==> src/rtl/spi_crc_link.sv <==
// spi_crc_link: SPI mode-0 master and slave joined by internal sck/ss_n/mosi/miso.
// Each side sends {word, crc8(word)} MSB first in one full-duplex frame.
// Optional receive-side CRC compare and error flags: define SPI_CRC_CHECK_EN.
module spi_crc_link #(
   parameter int unsigned DATA_WIDTH = 8,
   parameter int unsigned SCK_HALF   = 4
) (
   input  logic                  clk,
   input  logic                  rst,
   input  logic [DATA_WIDTH-1:0] data_in_master,
   input  logic [DATA_WIDTH-1:0] data_in_slave,
   input  logic                  start,
   output logic                  finish,
   output logic [DATA_WIDTH-1:0] data_out_master,
   output logic [DATA_WIDTH-1:0] data_out_slave
`ifdef SPI_CRC_CHECK_EN
   ,
   output logic                  crc_err_master,
   output logic                  crc_err_slave
`endif
);

   localparam int unsigned N  = DATA_WIDTH + 8;
   localparam int unsigned PW = $clog2(2 * SCK_HALF);
   localparam int unsigned BW = $clog2(N);
   localparam logic [PW-1:0] PH_LAST  = PW'(2 * SCK_HALF - 1);
   localparam logic [PW-1:0] PH_RISE  = PW'(SCK_HALF);
   localparam logic [BW-1:0] BIT_LAST = BW'(N - 1);

   typedef enum logic [1:0] {S_IDLE, S_XFER, S_DONE} state_t;

   // CRC-8, poly 0x07, init 0, MSB first, no reflection, no final XOR
   function automatic logic [7:0] f_crc8(input logic [DATA_WIDTH-1:0] d);
      logic [7:0] c;
      c = '0;
      for (int unsigned i = 0; i < DATA_WIDTH; i++) begin
         if (c[7] ^ d[DATA_WIDTH-1-i]) c = {c[6:0], 1'b0} ^ 8'h07;
         else                          c = {c[6:0], 1'b0};
      end
      return c;
   endfunction

   // master state
   state_t            r_state, w_state_nxt;
   logic [PW-1:0]     r_ph, w_ph_nxt, w_ph_inc;
   logic [BW-1:0]     r_bit, w_bit_nxt;
   logic              r_sck, w_sck_nxt;
   logic              r_ss_n, w_ss_n_nxt;
   logic [N-1:0]      r_m_tx, w_m_tx_nxt;
   logic [N-1:0]      r_m_rx, w_m_rx_nxt;
   logic [DATA_WIDTH-1:0] r_dout_m, w_dout_m_nxt;
   logic              r_finish, w_finish_nxt;

   // slave state
   logic              r_ss_d;
   logic              r_sck_d;
   logic [N-1:0]      r_s_tx;
   logic [N-1:0]      r_s_rx;
   logic [DATA_WIDTH-1:0] r_dout_s;

   // link wires and slave event strobes
   logic              w_mosi, w_miso;
   logic              w_s_load, w_s_rise, w_s_fall, w_s_end;
   logic [DATA_WIDTH-1:0] w_m_rx_word, w_s_rx_word;

`ifdef SPI_CRC_CHECK_EN
   logic              r_err_m, w_err_m_nxt;
   logic              r_err_s;
   logic [7:0]        w_m_rx_crc, w_s_rx_crc;
   assign w_m_rx_crc = r_m_rx[7:0];
   assign w_s_rx_crc = r_s_rx[7:0];
`endif

   assign w_mosi      = r_m_tx[N-1];
   assign w_miso      = r_s_tx[N-1];
   assign w_m_rx_word = r_m_rx[N-1:8];
   assign w_s_rx_word = r_s_rx[N-1:8];
   assign w_ph_inc    = (r_ph == PH_LAST) ? '0 : r_ph + 1'b1;

   // Slave sees ss_n/sck one cycle late via r_ss_d/r_sck_d; its frame end uses the
   // master's next ss_n so both data_out registers update on the same edge.
   assign w_s_load = r_ss_d & ~r_ss_n;
   assign w_s_rise = ~r_ss_n &  r_sck & ~r_sck_d;
   assign w_s_fall = ~r_ss_n & ~r_sck &  r_sck_d;
   assign w_s_end  = ~r_ss_n & w_ss_n_nxt;

   // master next-state, sck generation, shifting and completion
   always_comb begin
      w_state_nxt  = r_state;
      w_ph_nxt     = r_ph;
      w_bit_nxt    = r_bit;
      w_sck_nxt    = r_sck;
      w_ss_n_nxt   = r_ss_n;
      w_m_tx_nxt   = r_m_tx;
      w_m_rx_nxt   = r_m_rx;
      w_dout_m_nxt = r_dout_m;
      w_finish_nxt = 1'b0;
`ifdef SPI_CRC_CHECK_EN
      w_err_m_nxt  = r_err_m;
`endif
      unique case (r_state)
         S_IDLE: begin
            if (start) begin
               w_m_tx_nxt  = {data_in_master, f_crc8(data_in_master)};
               w_ss_n_nxt  = 1'b0;
               w_ph_nxt    = '0;
               w_bit_nxt   = '0;
               w_state_nxt = S_XFER;
            end
         end
         S_XFER: begin
            w_ph_nxt = w_ph_inc;
            if (w_ph_inc == PH_RISE) begin
               w_sck_nxt  = 1'b1;
               w_m_rx_nxt = {r_m_rx[N-2:0], w_miso};
            end else if (r_ph == PH_LAST) begin
               w_sck_nxt  = 1'b0;
               w_m_tx_nxt = {r_m_tx[N-2:0], 1'b0};
               if (r_bit == BIT_LAST) w_state_nxt = S_DONE;
               else                   w_bit_nxt   = r_bit + 1'b1;
            end
         end
         S_DONE: begin
            w_ss_n_nxt   = 1'b1;
            w_finish_nxt = 1'b1;
            w_state_nxt  = S_IDLE;
`ifdef SPI_CRC_CHECK_EN
            if (w_m_rx_crc == f_crc8(w_m_rx_word)) begin
               w_dout_m_nxt = w_m_rx_word;
               w_err_m_nxt  = 1'b0;
            end else begin
               w_err_m_nxt  = 1'b1;
            end
`else
            w_dout_m_nxt = w_m_rx_word;
`endif
         end
         default: w_state_nxt = S_IDLE;
      endcase
   end

   // master register bank
   always_ff @(posedge clk) begin
      if (rst) begin
         r_state  <= S_IDLE;
         r_ph     <= '0;
         r_bit    <= '0;
         r_sck    <= 1'b0;
         r_ss_n   <= 1'b1;
         r_m_tx   <= '0;
         r_m_rx   <= '0;
         r_dout_m <= '0;
         r_finish <= 1'b0;
`ifdef SPI_CRC_CHECK_EN
         r_err_m  <= 1'b0;
`endif
      end else begin
         r_state  <= w_state_nxt;
         r_ph     <= w_ph_nxt;
         r_bit    <= w_bit_nxt;
         r_sck    <= w_sck_nxt;
         r_ss_n   <= w_ss_n_nxt;
         r_m_tx   <= w_m_tx_nxt;
         r_m_rx   <= w_m_rx_nxt;
         r_dout_m <= w_dout_m_nxt;
         r_finish <= w_finish_nxt;
`ifdef SPI_CRC_CHECK_EN
         r_err_m  <= w_err_m_nxt;
`endif
      end
   end

   // slave: load on ss_n fall, shift on sck fall, sample on sck rise, commit at frame end
   always_ff @(posedge clk) begin
      if (rst) begin
         r_ss_d   <= 1'b1;
         r_sck_d  <= 1'b0;
         r_s_tx   <= '0;
         r_s_rx   <= '0;
         r_dout_s <= '0;
`ifdef SPI_CRC_CHECK_EN
         r_err_s  <= 1'b0;
`endif
      end else begin
         r_ss_d  <= r_ss_n;
         r_sck_d <= r_sck;
         if (w_s_load)      r_s_tx <= {data_in_slave, f_crc8(data_in_slave)};
         else if (w_s_fall) r_s_tx <= {r_s_tx[N-2:0], 1'b0};
         if (w_s_rise)      r_s_rx <= {r_s_rx[N-2:0], w_mosi};
         if (w_s_end) begin
`ifdef SPI_CRC_CHECK_EN
            if (w_s_rx_crc == f_crc8(w_s_rx_word)) begin
               r_dout_s <= w_s_rx_word;
               r_err_s  <= 1'b0;
            end else begin
               r_err_s  <= 1'b1;
            end
`else
            r_dout_s <= w_s_rx_word;
`endif
         end
      end
   end

   assign finish          = r_finish;
   assign data_out_master = r_dout_m;
   assign data_out_slave  = r_dout_s;
`ifdef SPI_CRC_CHECK_EN
   assign crc_err_master  = r_err_m;
   assign crc_err_slave   = r_err_s;
`endif

endmodule

==> config.mk <==
export PLATFORM = asap7
export DESIGN_NAME = spi_crc_link
export DESIGN_NICKNAME = d
export VERILOG_FILES = /design/src/rtl/spi_crc_link.sv
export SDC_FILE = /design/constraint.sdc
export NUM_CORES = 1
export LEC_CHECK = 0
export CAP_MARGIN = 20
export CORE_ASPECT_RATIO = 1.25
export CORE_MARGIN = 1.2
export CORE_UTILIZATION = 40
export CORNER = BC
export CTS_BUF_LIST = BUFx16f_ASAP7_75t_R
export DETAILED_ROUTE_END_ITERATION = 16
export DONT_BUFFER_PORTS = 1
export MAX_ROUTING_LAYER = M5
export PLACE_DENSITY = 0.57
export SYNTH_ARGS = -nofsm -noshare
export SYNTH_HDL_FRONTEND = slang
export SYNTH_SLANG_ARGS = --single-unit
==> constraint.sdc <==
# times in ps, capacitances in fF
create_clock -name clk -period 220 [get_ports clk]
set_input_delay 33 -clock clk [delete_from_list [all_inputs] [get_ports clk]]
set_output_delay 33 -clock clk [all_outputs]
set_load 2 [all_outputs]
==> results of run 1 <==
how the worst max path moves through the flow:
stage               startpoint   endpoint  cells past startpoint
global placement    r_state[0]  r_m_tx[2]                      4
global route        r_state[0]   r_bit[2]                      4
finish              r_state[0]   r_bit[2]                      4
detailed placement  r_state[0]  r_m_tx[2]                      4
floorplan              r_ph[1]   r_bit[1]                      5
CTS                 r_state[0]   r_bit[2]                      4
critical path, delay by kind of cell, from the launching register on:
family / cells / cell delay [ps]
simple gates: 2 / 77
flops: 1 / 50
compound gates: 2 / 49
registers in the layout (all words and copies together) (netlist names), 3 cells and up:
signal and cells:
r_m_rx 16, r_m_tx 16, r_s_rx 16, r_s_tx 16, data_out_master 8, data_out_slave 8, r_bit 4, r_ph 3
layer usage:
layer	vias up	share of wire
M2	2175	0.44
M7	-	0
M4	28	0.061
M3	132	0.47
M6	0	0
M5	0	0.032
M1	1611	-
logic make-up (layout without fill, tap and decap cells):
logic type | after synthesis | count (layout) | synth area share
AO/OA/AOI/OAI | 153 | 153 | 0.290
XOR/XNOR | 25 | 25 | 0.0613
buffers and inverters | 103 | 98 | 0.0930
flip-flops | 94 | 94 | 0.419
AND/OR/NAND/NOR | 98 | 98 | 0.136
synthesized netlist by cell type (8+ instances only):
cell      count
OAI22x1       8
AOI21x1       9
AOI211x1     17
OA21x2       13
NAND2x1      52
AND3x1        8
DFFHQNx1     94
BUFx2        23
INVx1        66
OA211x2      66
OR3x1        13
XNOR2x2      19
AO21x1       18
OAI21x1      10
cell type report:
class | instances | area [um^2]
clock buffers | 9 | 2.89
well taps | 104 | 3.03
flip-flops and latches | 94 | 27.4
fillers | 774 | 89.2
multi-input cells | 276 | 31.9
inverters | 67 | 2.95
repair buffers | 15 | 1.41
clock inverters | 7 | 0.408
through the flow:
step                std cells  instance area [um^2]  setup slack, ps
floorplan                 473                  65.4             43.6
global placement          555                  66.6             35.8
detailed placement        555                  66.6             31.6
CTS                       572                  70.0             30.1
global route              572                  70.0             22.9
finish                    572                  70.0             29.4
power by group:
part           total (mW)  switching (mW)  internal (mW)  leakage [nW]
Combinational       0.214           0.106          0.108          24.6
Clock               0.642           0.262          0.381          3.16
Sequential          0.710          0.0197          0.690          15.4
==> summary.md, run 1 <==
| Metric | Value |
|---|---|
| Max_cap viols | `0` |
| Worst r2r src | `r_state[0]` |
| CP Capture Type | `flip-flop` |
| GR Util M2 | `0.138` |
| Full die area | `roughly 230 um^2` |
| FF-to-FF End | `r_bit[2]` |
| Routed length per instance | `around 1.9 um` |
| Post-synthesis sequential area ratio | `0.419` |
| Chip width | `13.8 um` |
| Routability cong. | `0.535` |
| M4 Wirelength | `between 60 and 70 um` |
| Status | `finished, final reports clean` |
| Remaining global-route overflow | `0` |
| Crit-path max FO | `12` |
| Die H | `approximately 17 um` |
| Yosys top cell area share | `0.419` |
| Inserted Diodes | `0` |
| Area grow syn2layout | `7.05%` |
| Min-delay worst type | `in -> reg` |
| Initial Utilization | `0.411` |
| Buffer depth of the longest clock path | `2` |
| Static Leak | `about 43 nW` |
| Mapped Cells | `roughly 470` |
| Util after Layout | `0.439` |
| DRC Markers | `0` |
| # IOs | `36` |
| M3 WL | `between 500 and 600 um` |
| Syn Nets | `roughly 500` |
| M4 Use GR | `0.0189` |
| TritonCTS buffer count | `9` |
| WL M2 | `470 um` |
| Setup Crit Path Kind | `reg -> reg` |
| Final total power | `between 1.5 and 2 mW` |
| Worst hold slack | `~1.2 ps` |
| Fmax | `5.25 GHz` |
| 1st-iter DRT viols | `108` |
| M3 Use GR | `0.107` |
| R2R depth | `4` |
| Min cycle time layout | `between 150 and 200 ps` |
| Pwr/cell area | `~22000 mW/mm^2` |
| Synth top area cells | `DFFHQNx1, OA211x2, NAND2x1` |
| Core ar. | `roughly 160 um^2` |
| Reg2Reg Setup Slack | `approximately 30 ps` |
| Synthesized area | `around 65 um^2` |
| Hold Startpoint | `rst` |
| Post-route ant nets | `0` |
| Worst Path Required | `245 ps` |
| Synth Register Bits | `between 90 and 100` |
| GRT busiest layer | `M2` |
| Tcrit/Tclk final | `0.867` |
| CP peak stage delay | `roughly 50 ps` |
| Worst Hold Endpoint | `r_state[1]` |
| Post-CTS sizing | `0` |
| Worst slew pin tran | `101 ps` |
| Reg clk slew, reported paths | `10 ps` |
| Slew margin rel. | `0.683` |
| Syn Area/Cell | `~0.14 um^2` |
| CTS tree | `built` |
| Commonest non-fill, non-tap cell in the layout | `DFFHQNx1` |
| WL final | `~1.1 mm` |
| Slew Viols, Final | `0` |
| H-tree depth | `3` |
| First-pass GRT wire length | `approximately 1.8 mm` |
| Clock Latency Late Sink | `between 30 and 40 ps` |
| Cts hold-fix bufs | `1` |
| Vias per cell | `about 6.9` |
| Vias in the first global route | `~3700` |
| Share of layout cells above drive strength 1 | `0.314` |
| Unrepaired setup endpoints after global routing | `no` |
| Final #Nets | `482` |
| 1st-pass router iterations | `4` |
| Number of warnings issued by yosys | `1` |
| Synth unique cells | `33` |
| # Post-CTS Setup Buffers | `0` |
| Highest-delay cell along the critical path | `DFFHQNx1` |
| Skew final | `between 4 and 5 ps` |
| Hold Violations, Final | `0` |
| HPWL Detailed | `707 um` |
| Largest net degree at the start of global routing | `38` |
| Post-synth top area cell | `DFFHQNx1` |
| Maximum VDD drop | `roughly 0.0056 V` |
| # rows | `52` |
| Most frequent cells in the layout | `DFFHQNx1, INVx1, OA211x2` |
| Vias post-DR | `just under 4000` |
| Hold Crit Depth | `2` |
| Fraction of registers with async set or reset after synthesis | `0` |
| Element type at the critical path start | `flip-flop` |
| Post-route setup TNS | `0 ps` |
| Root buffer cell | `BUFx16f` |
| Final setup fails | `0` |
| Port bufs | `0` |
| Main synth FF type | `DFFHQNx1` |
| All-layer global routing usage | `0.0758` |
| Clk sinks | `94` |
| Worst path cell trace | `OR4x1, AO21x2, OR3x4, AOI221x1` |
| Worst EP arrival | `roughly 220 ps` |
No activity file was read; power rests on OpenSTA's default activity.
==> inputs of run 2 (changes only) <==
--- a/config.mk
+++ b/config.mk
@@ -8,13 +8,13 @@
 export CAP_MARGIN = 20
 export CORE_ASPECT_RATIO = 1.25
 export CORE_MARGIN = 1.2
-export CORE_UTILIZATION = 40
+export CORE_UTILIZATION = 28
 export CORNER = BC
 export CTS_BUF_LIST = BUFx16f_ASAP7_75t_R
 export DETAILED_ROUTE_END_ITERATION = 16
 export DONT_BUFFER_PORTS = 1
 export MAX_ROUTING_LAYER = M5
-export PLACE_DENSITY = 0.57
+export PLACE_DENSITY = 0.44
 export SYNTH_ARGS = -nofsm -noshare
 export SYNTH_HDL_FRONTEND = slang
 export SYNTH_SLANG_ARGS = --single-unit
==> run 2 against run 1 <==
Against the previous run:
- via count decreased by 0.10%
- worst hold slack improved by 2.2 ps
- critical path type unchanged
- routed wire length up 8.5%
- largest power group is now clock
- critical endpoint unchanged
==> summary.md, run 2 (same netlist as run 1, synthesis figures left out) <==
| Metric | Value |
|---|---|
| Final #Nets | `482 (unchanged)` |
| Buffer depth of the longest clock path | `2 (unchanged)` |
| Highest-delay cell along the critical path | `DFFHQNx1` |
| Fmax | `5.24 GHz (-0.11%)` |
| H-tree depth | `3 (unchanged)` |
| Slew Viols, Final | `0 (unchanged)` |
| Worst EP arrival | `215 ps (about the same)` |
| Crit path depth | `4 (unchanged)` |
| 1st-iter DRT viols | `131 (+21%)` |
| Skew final | `2.93 ps (-1.22 ps)` |
| TritonCTS buffer count | `9 (unchanged)` |
| Share of layout cells above drive strength 1 | `0.316 (+0.00214)` |
| R2R depth | `4 (unchanged)` |
| Max_cap viols | `0 (unchanged)` |
| Slew margin rel. | `0.661 (-0.0226)` |
| Hold Crit Depth | `2 (unchanged)` |
| Commonest non-fill, non-tap cell in the layout | `DFFHQNx1` |
| Post-DP Area | `67.0 um^2 (+0.66%)` |
| Vias post-DR | `3942 (-0.10%)` |
| Final instance area | `71.4 um^2 (+2.0%)` |
| Inserted Diodes | `0 (unchanged)` |
| Static Leak | `44.1 nW (+2.3%)` |
| Pre-CTS setup slack | `28.6 ps (-3.00 ps)` |
| WL M2 | `484 um (+3.0%)` |
| Element type at the critical path start | `flip-flop` |
| CP peak stage delay | `51 ps (about the same)` |
| Root buffer cell | `BUFx16f` |
| Reg clk slew, reported paths | `11 ps (about the same)` |
| Core ar. | `228 um^2 (+43%)` |
| 1st-pass router iterations | `3 (-1)` |
| Initial Utilization | `0.287 (-0.124)` |
| Uppermost layer routed | `M5` |
| M4 Wirelength | `60 um (-9.1%)` |
| Hold Violations, Final | `0 (unchanged)` |
| Die H | `19.5 um (+17%)` |
| Worst path cell trace | `OR4x1, AO21x2, OR3x4, AOI221x1` |
| Largest net degree at the start of global routing | `45 (+18%)` |
| Vias in the first global route | `3643 (-0.95%)` |
| HPWL Detailed | `773 um (+9.4%)` |
| Min-delay worst type | `in -> reg` |
| Worst slew pin tran | `109 ps (+7.24 ps)` |
| Post-route setup TNS | `0 ps (unchanged)` |
| Routability cong. | `0.582 (+8.8%)` |
| Post-route ant nets | `0 (unchanged)` |
| CP Capture Type | `flip-flop` |
| Final setup fails | `0 (unchanged)` |
| Full die area | `313 um^2 (+36%)` |
| Vias per cell | `6.66 (-3.5%)` |
| Worst Path Required | `244 ps (about the same)` |
| Clk sinks | `94 (unchanged)` |
| Largest delay share family, worst path | `simple AND/OR/NAND/NOR gates` |
| Area grow syn2layout | `9.19%` |
| Crit-path max FO | `12 (unchanged)` |
| # Post-CTS Setup Buffers | `0 (unchanged)` |
| Final total power | `1.71 mW (+9.4%)` |
| Unrepaired setup endpoints after global routing | `no` |
| Setup Crit Path Kind | `reg -> reg` |
| Most frequent cells in the layout | `DFFHQNx1, INVx1, OA211x2` |
| # IOs | `36 (unchanged)` |
| Chip width | `16.1 um (+16%)` |
| Worst Setup Slack, final | `29.2 ps (-0.207 ps)` |
| Status | `finished, final reports clean` |
| Remaining global-route overflow | `0 (unchanged)` |
| Maximum VDD drop | `0.00566 V (+0.29%)` |
| CTS tree | `built` |
| WL final | `1.17 mm (+8.5%)` |
| Port bufs | `0 (unchanged)` |
| Pwr/cell area | `24000 mW/mm^2 (+7.3%)` |
| Routed length per instance | `1.98 um (+4.9%)` |
| M3 WL | `573 um (+13%)` |
| First-pass GRT wire length | `1.88 mm (+6.1%)` |
| All-layer global routing usage | `0.0605 (-0.0153)` |
| Worst Path Buf+Inv | `0 (unchanged)` |
| Tcrit/Tclk final | `0.867 (+0.000940)` |
| Min cycle time layout | `191 ps (+0.207 ps)` |
| # rows | `62 (+19%)` |
| DRC Markers | `0 (unchanged)` |
| Clock Latency Late Sink | `38 ps (about the same)` |
[run 2: cell types whose count changed in the layout (fill, tap and decap cells not counted), sizes merged]
cell and change:
BUF +3, INV -3
[run 2: worst reg2reg max path, stage by stage, from the launching register on]
cell	delay (ps)
DFFHQNx1	51
OR4x1	39
AO21x2	37
OR3x4	39
AOI221x1	11
[run 2: path summary, 6_finish.rpt]
check	slack, ps	from	endpoint
worst min register to register	36	data_out_master[2]	data_out_master[2]
worst max-delay path	29	r_state[0]	r_bit[2]
worst min-delay path	3	rst	r_bit[1]
worst max register to register	29	r_state[0]	r_bit[2]
[run 2: routing by layer]
layer | up-vias | track usage
M1 | 1611 | -
M2 | 2142 | 0.100
M3 | 151 | 0.0920
M4 | 38 | 0.0139
M5 | 0 | 0.0208
M6 | 0 | -
M7 | - | -
[run 2: power by group]
group	total (mW)	internal, mW	switching (mW)
logic	0.213	0.106	0.107
clock network	0.792	0.504	0.287
registers	0.709	0.689	0.0197
[run 2: final cells by class]
type | count | area, um^2
fillers | 1024 | 156
multi-input cells | 276 | 31.9
flip-flops and latches | 94 | 27.4
clock buffers | 12 | 3.85
well taps | 124 | 3.62
inverters | 67 | 2.95
repair buffers | 15 | 1.34
clock inverters | 4 | 0.335
[run 2: what timing repair did]
| item | 4_1_cts | 5_1_grt |
|---|---|---|
| hold buffers | 2 | 0 |
| hold endpoints to repair | 23 | 0 |
| resized for setup | 0 | 0 |
| endpoints found under the setup margin | 0 | 0 |
[run 2: metrics by stage]
step	util	instances	hold slack (ps)
2_1_floorplan	-	473	34.6
3_3_place_gp	0.294	574	32.8
3_5_place_dp	0.294	574	33.1
4_1_cts	0.313	592	0.119
5_1_grt	0.313	592	0.179
6_report	0.313	592	3.43
==> inputs of run 3 (changes only) <==
--- a/config.mk
+++ b/config.mk
@@ -5,9 +5,8 @@
 export SDC_FILE = /design/constraint.sdc
 export NUM_CORES = 1
 export LEC_CHECK = 0
-export CAP_MARGIN = 20
+export CAP_MARGIN = 0
 export CORE_ASPECT_RATIO = 1.25
-export CORE_MARGIN = 1.2
 export CORE_UTILIZATION = 28
 export CORNER = BC
 export CTS_BUF_LIST = BUFx16f_ASAP7_75t_R
==> run 3 against run 2 <==
Against the previous run:
- setup slack worse by 9.2 ps
- sequential share of layout area up 0.32 points
- core utilization down 0.26 points
- worst hold slack worse by 0.55 ps
- cell count up 0.17%
- maximum frequency down 4.6%
- total power down 7.2%
- die area down 4.5%
- combinational power about the same
==> summary.md, run 3 (same netlist as run 1, synthesis figures left out) <==
| Metric | Value |
|---|---|
| Die H | `19.1 um (-2.1%)` |
| First-pass GRT wire length | `1.92 mm (+2.3%)` |
| # IOs | `36 (unchanged)` |
| Final #Nets | `483 (+0.21%)` |
| Worst Path Required | `249 ps (+5 ps)` |
| 1st-pass router iterations | `4 (+1)` |
| Skew final | `3.66 ps (+0.726 ps)` |
| Layout Cells excl Fill | `593 (+0.17%)` |
| Pre-CTS setup slack | `18.3 ps (-10.3 ps)` |
| Area grow syn2layout | `8.30%` |
| All-layer global routing usage | `0.0656 (+0.00512)` |
| Initial Utilization | `0.287 (unchanged)` |
| HPWL Detailed | `777 um (+0.48%)` |
| CTS tree | `built` |
| Post-DP Area | `67.2 um^2 (+0.30%)` |
| Final instance area | `70.8 um^2 (-0.82%)` |
| Worst EP arrival | `229 ps (+14 ps)` |
| Switch share | `0.255 (+0.0140)` |
| Status | `finished, final reports clean` |
| Full die area | `299 um^2 (-4.5%)` |
| Sequential share of power | `0.447 (+0.033)` |
| Port bufs | `0 (unchanged)` |
| Fmax | `5.00 GHz (-4.6%)` |
| Clock network fraction of total power | `0.419 (-0.043)` |
| Min-delay worst type | `in -> reg` |
| H-tree depth | `3 (unchanged)` |
| Share of layout cells above drive strength 1 | `0.318 (+0.00146)` |
| Vias in the first global route | `3718 (+2.1%)` |
| Vias post-DR | `4035 (+2.4%)` |
| M3 WL | `550 um (-4.0%)` |
| CP Capture Type | `flip-flop` |
| Pwr/cell area | `22500 mW/mm^2 (-6.5%)` |
| Placed Cells | `575 (+0.17%)` |
| TritonCTS buffer count | `9 (unchanged)` |
| Clock Latency Late Sink | `39 ps (about the same)` |
| Slew margin rel. | `0.667 (+0.00583)` |
| Maximum VDD drop | `0.00565 V (-0.21%)` |
| Routed length per instance | `2.02 um (+2.1%)` |
| Tcrit/Tclk final | `0.909 (+0.0420)` |
| Buffer depth of the longest clock path | `2 (unchanged)` |
| Hold Violations, Final | `0 (unchanged)` |
| DRC Markers | `0 (unchanged)` |
| Root buffer cell | `BUFx16f` |
| Most frequent cells in the layout | `DFFHQNx1, INVx1, OA211x2` |
| R2R depth | `4 (unchanged)` |
| Vias per cell | `6.80 (+2.2%)` |
| M4 Wirelength | `73 um (+22%)` |
| Fillers | `1047 (+2.2%)` |
| Final setup fails | `0 (unchanged)` |
| Chip width | `15.7 um (-2.5%)` |
| Final total power | `1.59 mW (-7.2%)` |
| Slew Viols, Final | `0 (unchanged)` |
| Post-route ant nets | `0 (unchanged)` |
| Setup Crit Path Kind | `reg -> reg` |
| # Post-CTS Setup Buffers | `0 (unchanged)` |
| Static Leak | `43.4 nW (-1.6%)` |
| Routability cong. | `0.550 (-5.4%)` |
| Hold Crit Depth | `2 (unchanged)` |
| Worst Setup Slack, final | `19.9 ps (-9.23 ps)` |
| Commonest non-fill, non-tap cell in the layout | `DFFHQNx1` |
| Worst slew pin tran | `107 ps (-1.87 ps)` |
| Min cycle time layout | `200 ps (+9.23 ps)` |
| Clk sinks | `94 (unchanged)` |
| 1st-iter DRT viols | `137 (+4.6%)` |
| Crit-path max FO | `16 (+4)` |
| WL M2 | `521 um (+7.6%)` |
| Element type at the critical path start | `flip-flop` |
| Unrepaired setup endpoints after global routing | `no` |
| Inserted Diodes | `0 (unchanged)` |
| # rows | `62 (unchanged)` |
| Comb pwr share | `0.134 (+0.010)` |
| Largest net degree at the start of global routing | `34 (-24%)` |
| P_int | `1.18 mW (-9.0%)` |
| Remaining global-route overflow | `0 (unchanged)` |
| Reg clk slew, reported paths | `10 ps (about the same)` |
| Core ar. | `228 um^2 (unchanged)` |
| Post-route setup TNS | `0 ps (unchanged)` |
| Max_cap viols | `0 (unchanged)` |
| Switching power | `0.406 mW (-1.8%)` |
| WL final | `1.20 mm (+2.3%)` |
-- run 3: final cells by class --
type | instances | area, um^2 | share of cell area
clock buffers | 9 | 2.89 | 0.0408
repair buffers | 16 | 1.55 | 0.0218
flip-flops and latches | 94 | 27.4 | 0.387
inverters | 67 | 2.95 | 0.0416
multi-input cells | 276 | 31.9 | 0.450
clock inverters | 7 | 0.510 | 0.00721
well taps | 124 | 3.62 | 0.0511
-- run 3: power groups by stage --
stage	Clock [mW]	Sequential [mW]	Combinational [mW]
detailed placement	0	0.728	0.209
finish	0.666	0.710	0.214
global route	0.693	0.711	0.224
floorplan	0	0.724	0.205
CTS	0.676	0.710	0.215
global placement	0	0.728	0.209
-- run 3: stage by stage --
| step | hold WS (ps) | util |
|---|---|---|
| 6_report | 2.88 | 0.311 |
| 5_1_grt | 2.06 | 0.311 |
| 4_1_cts | 0.0746 | 0.311 |
| 3_5_place_dp | 33.2 | 0.295 |
| 3_3_place_gp | 33.6 | 0.295 |
| 2_1_floorplan | 34.6 | - |
-- run 3: repair_timing --
item                      in CTS  in global routing
gates resized for setup        0                  0
hold buffers                   2                  0
hold endpoints to repair      23                  0
-- run 3: layer usage --
layer  vias up  global-route usage  part of all wire
M1        1613                   -                 -
M2        2233               0.120              0.44
M3         152              0.0913              0.46
M4          37              0.0165             0.061
M5           0              0.0201             0.043
M6           0                   -                 0
M7           -                   -                 0
-- run 3: critical path, stage by stage, from the launching register on --
cell	delay [ps]
DFFHQNx1	60
INVx1	27
NAND2x1	49
OA211x2	32
AO32x1	18
-- run 3: final timing paths --
| path | from | end | slack [ps] |
|---|---|---|---|
| max | r_state[0] | r_m_tx[3] | 20 |
| max reg2reg | r_state[0] | r_m_tx[3] | 20 |
| min | rst | r_s_tx[2] | 3 |
| min reg2reg | data_out_master[5] | data_out_master[5] | 36 |
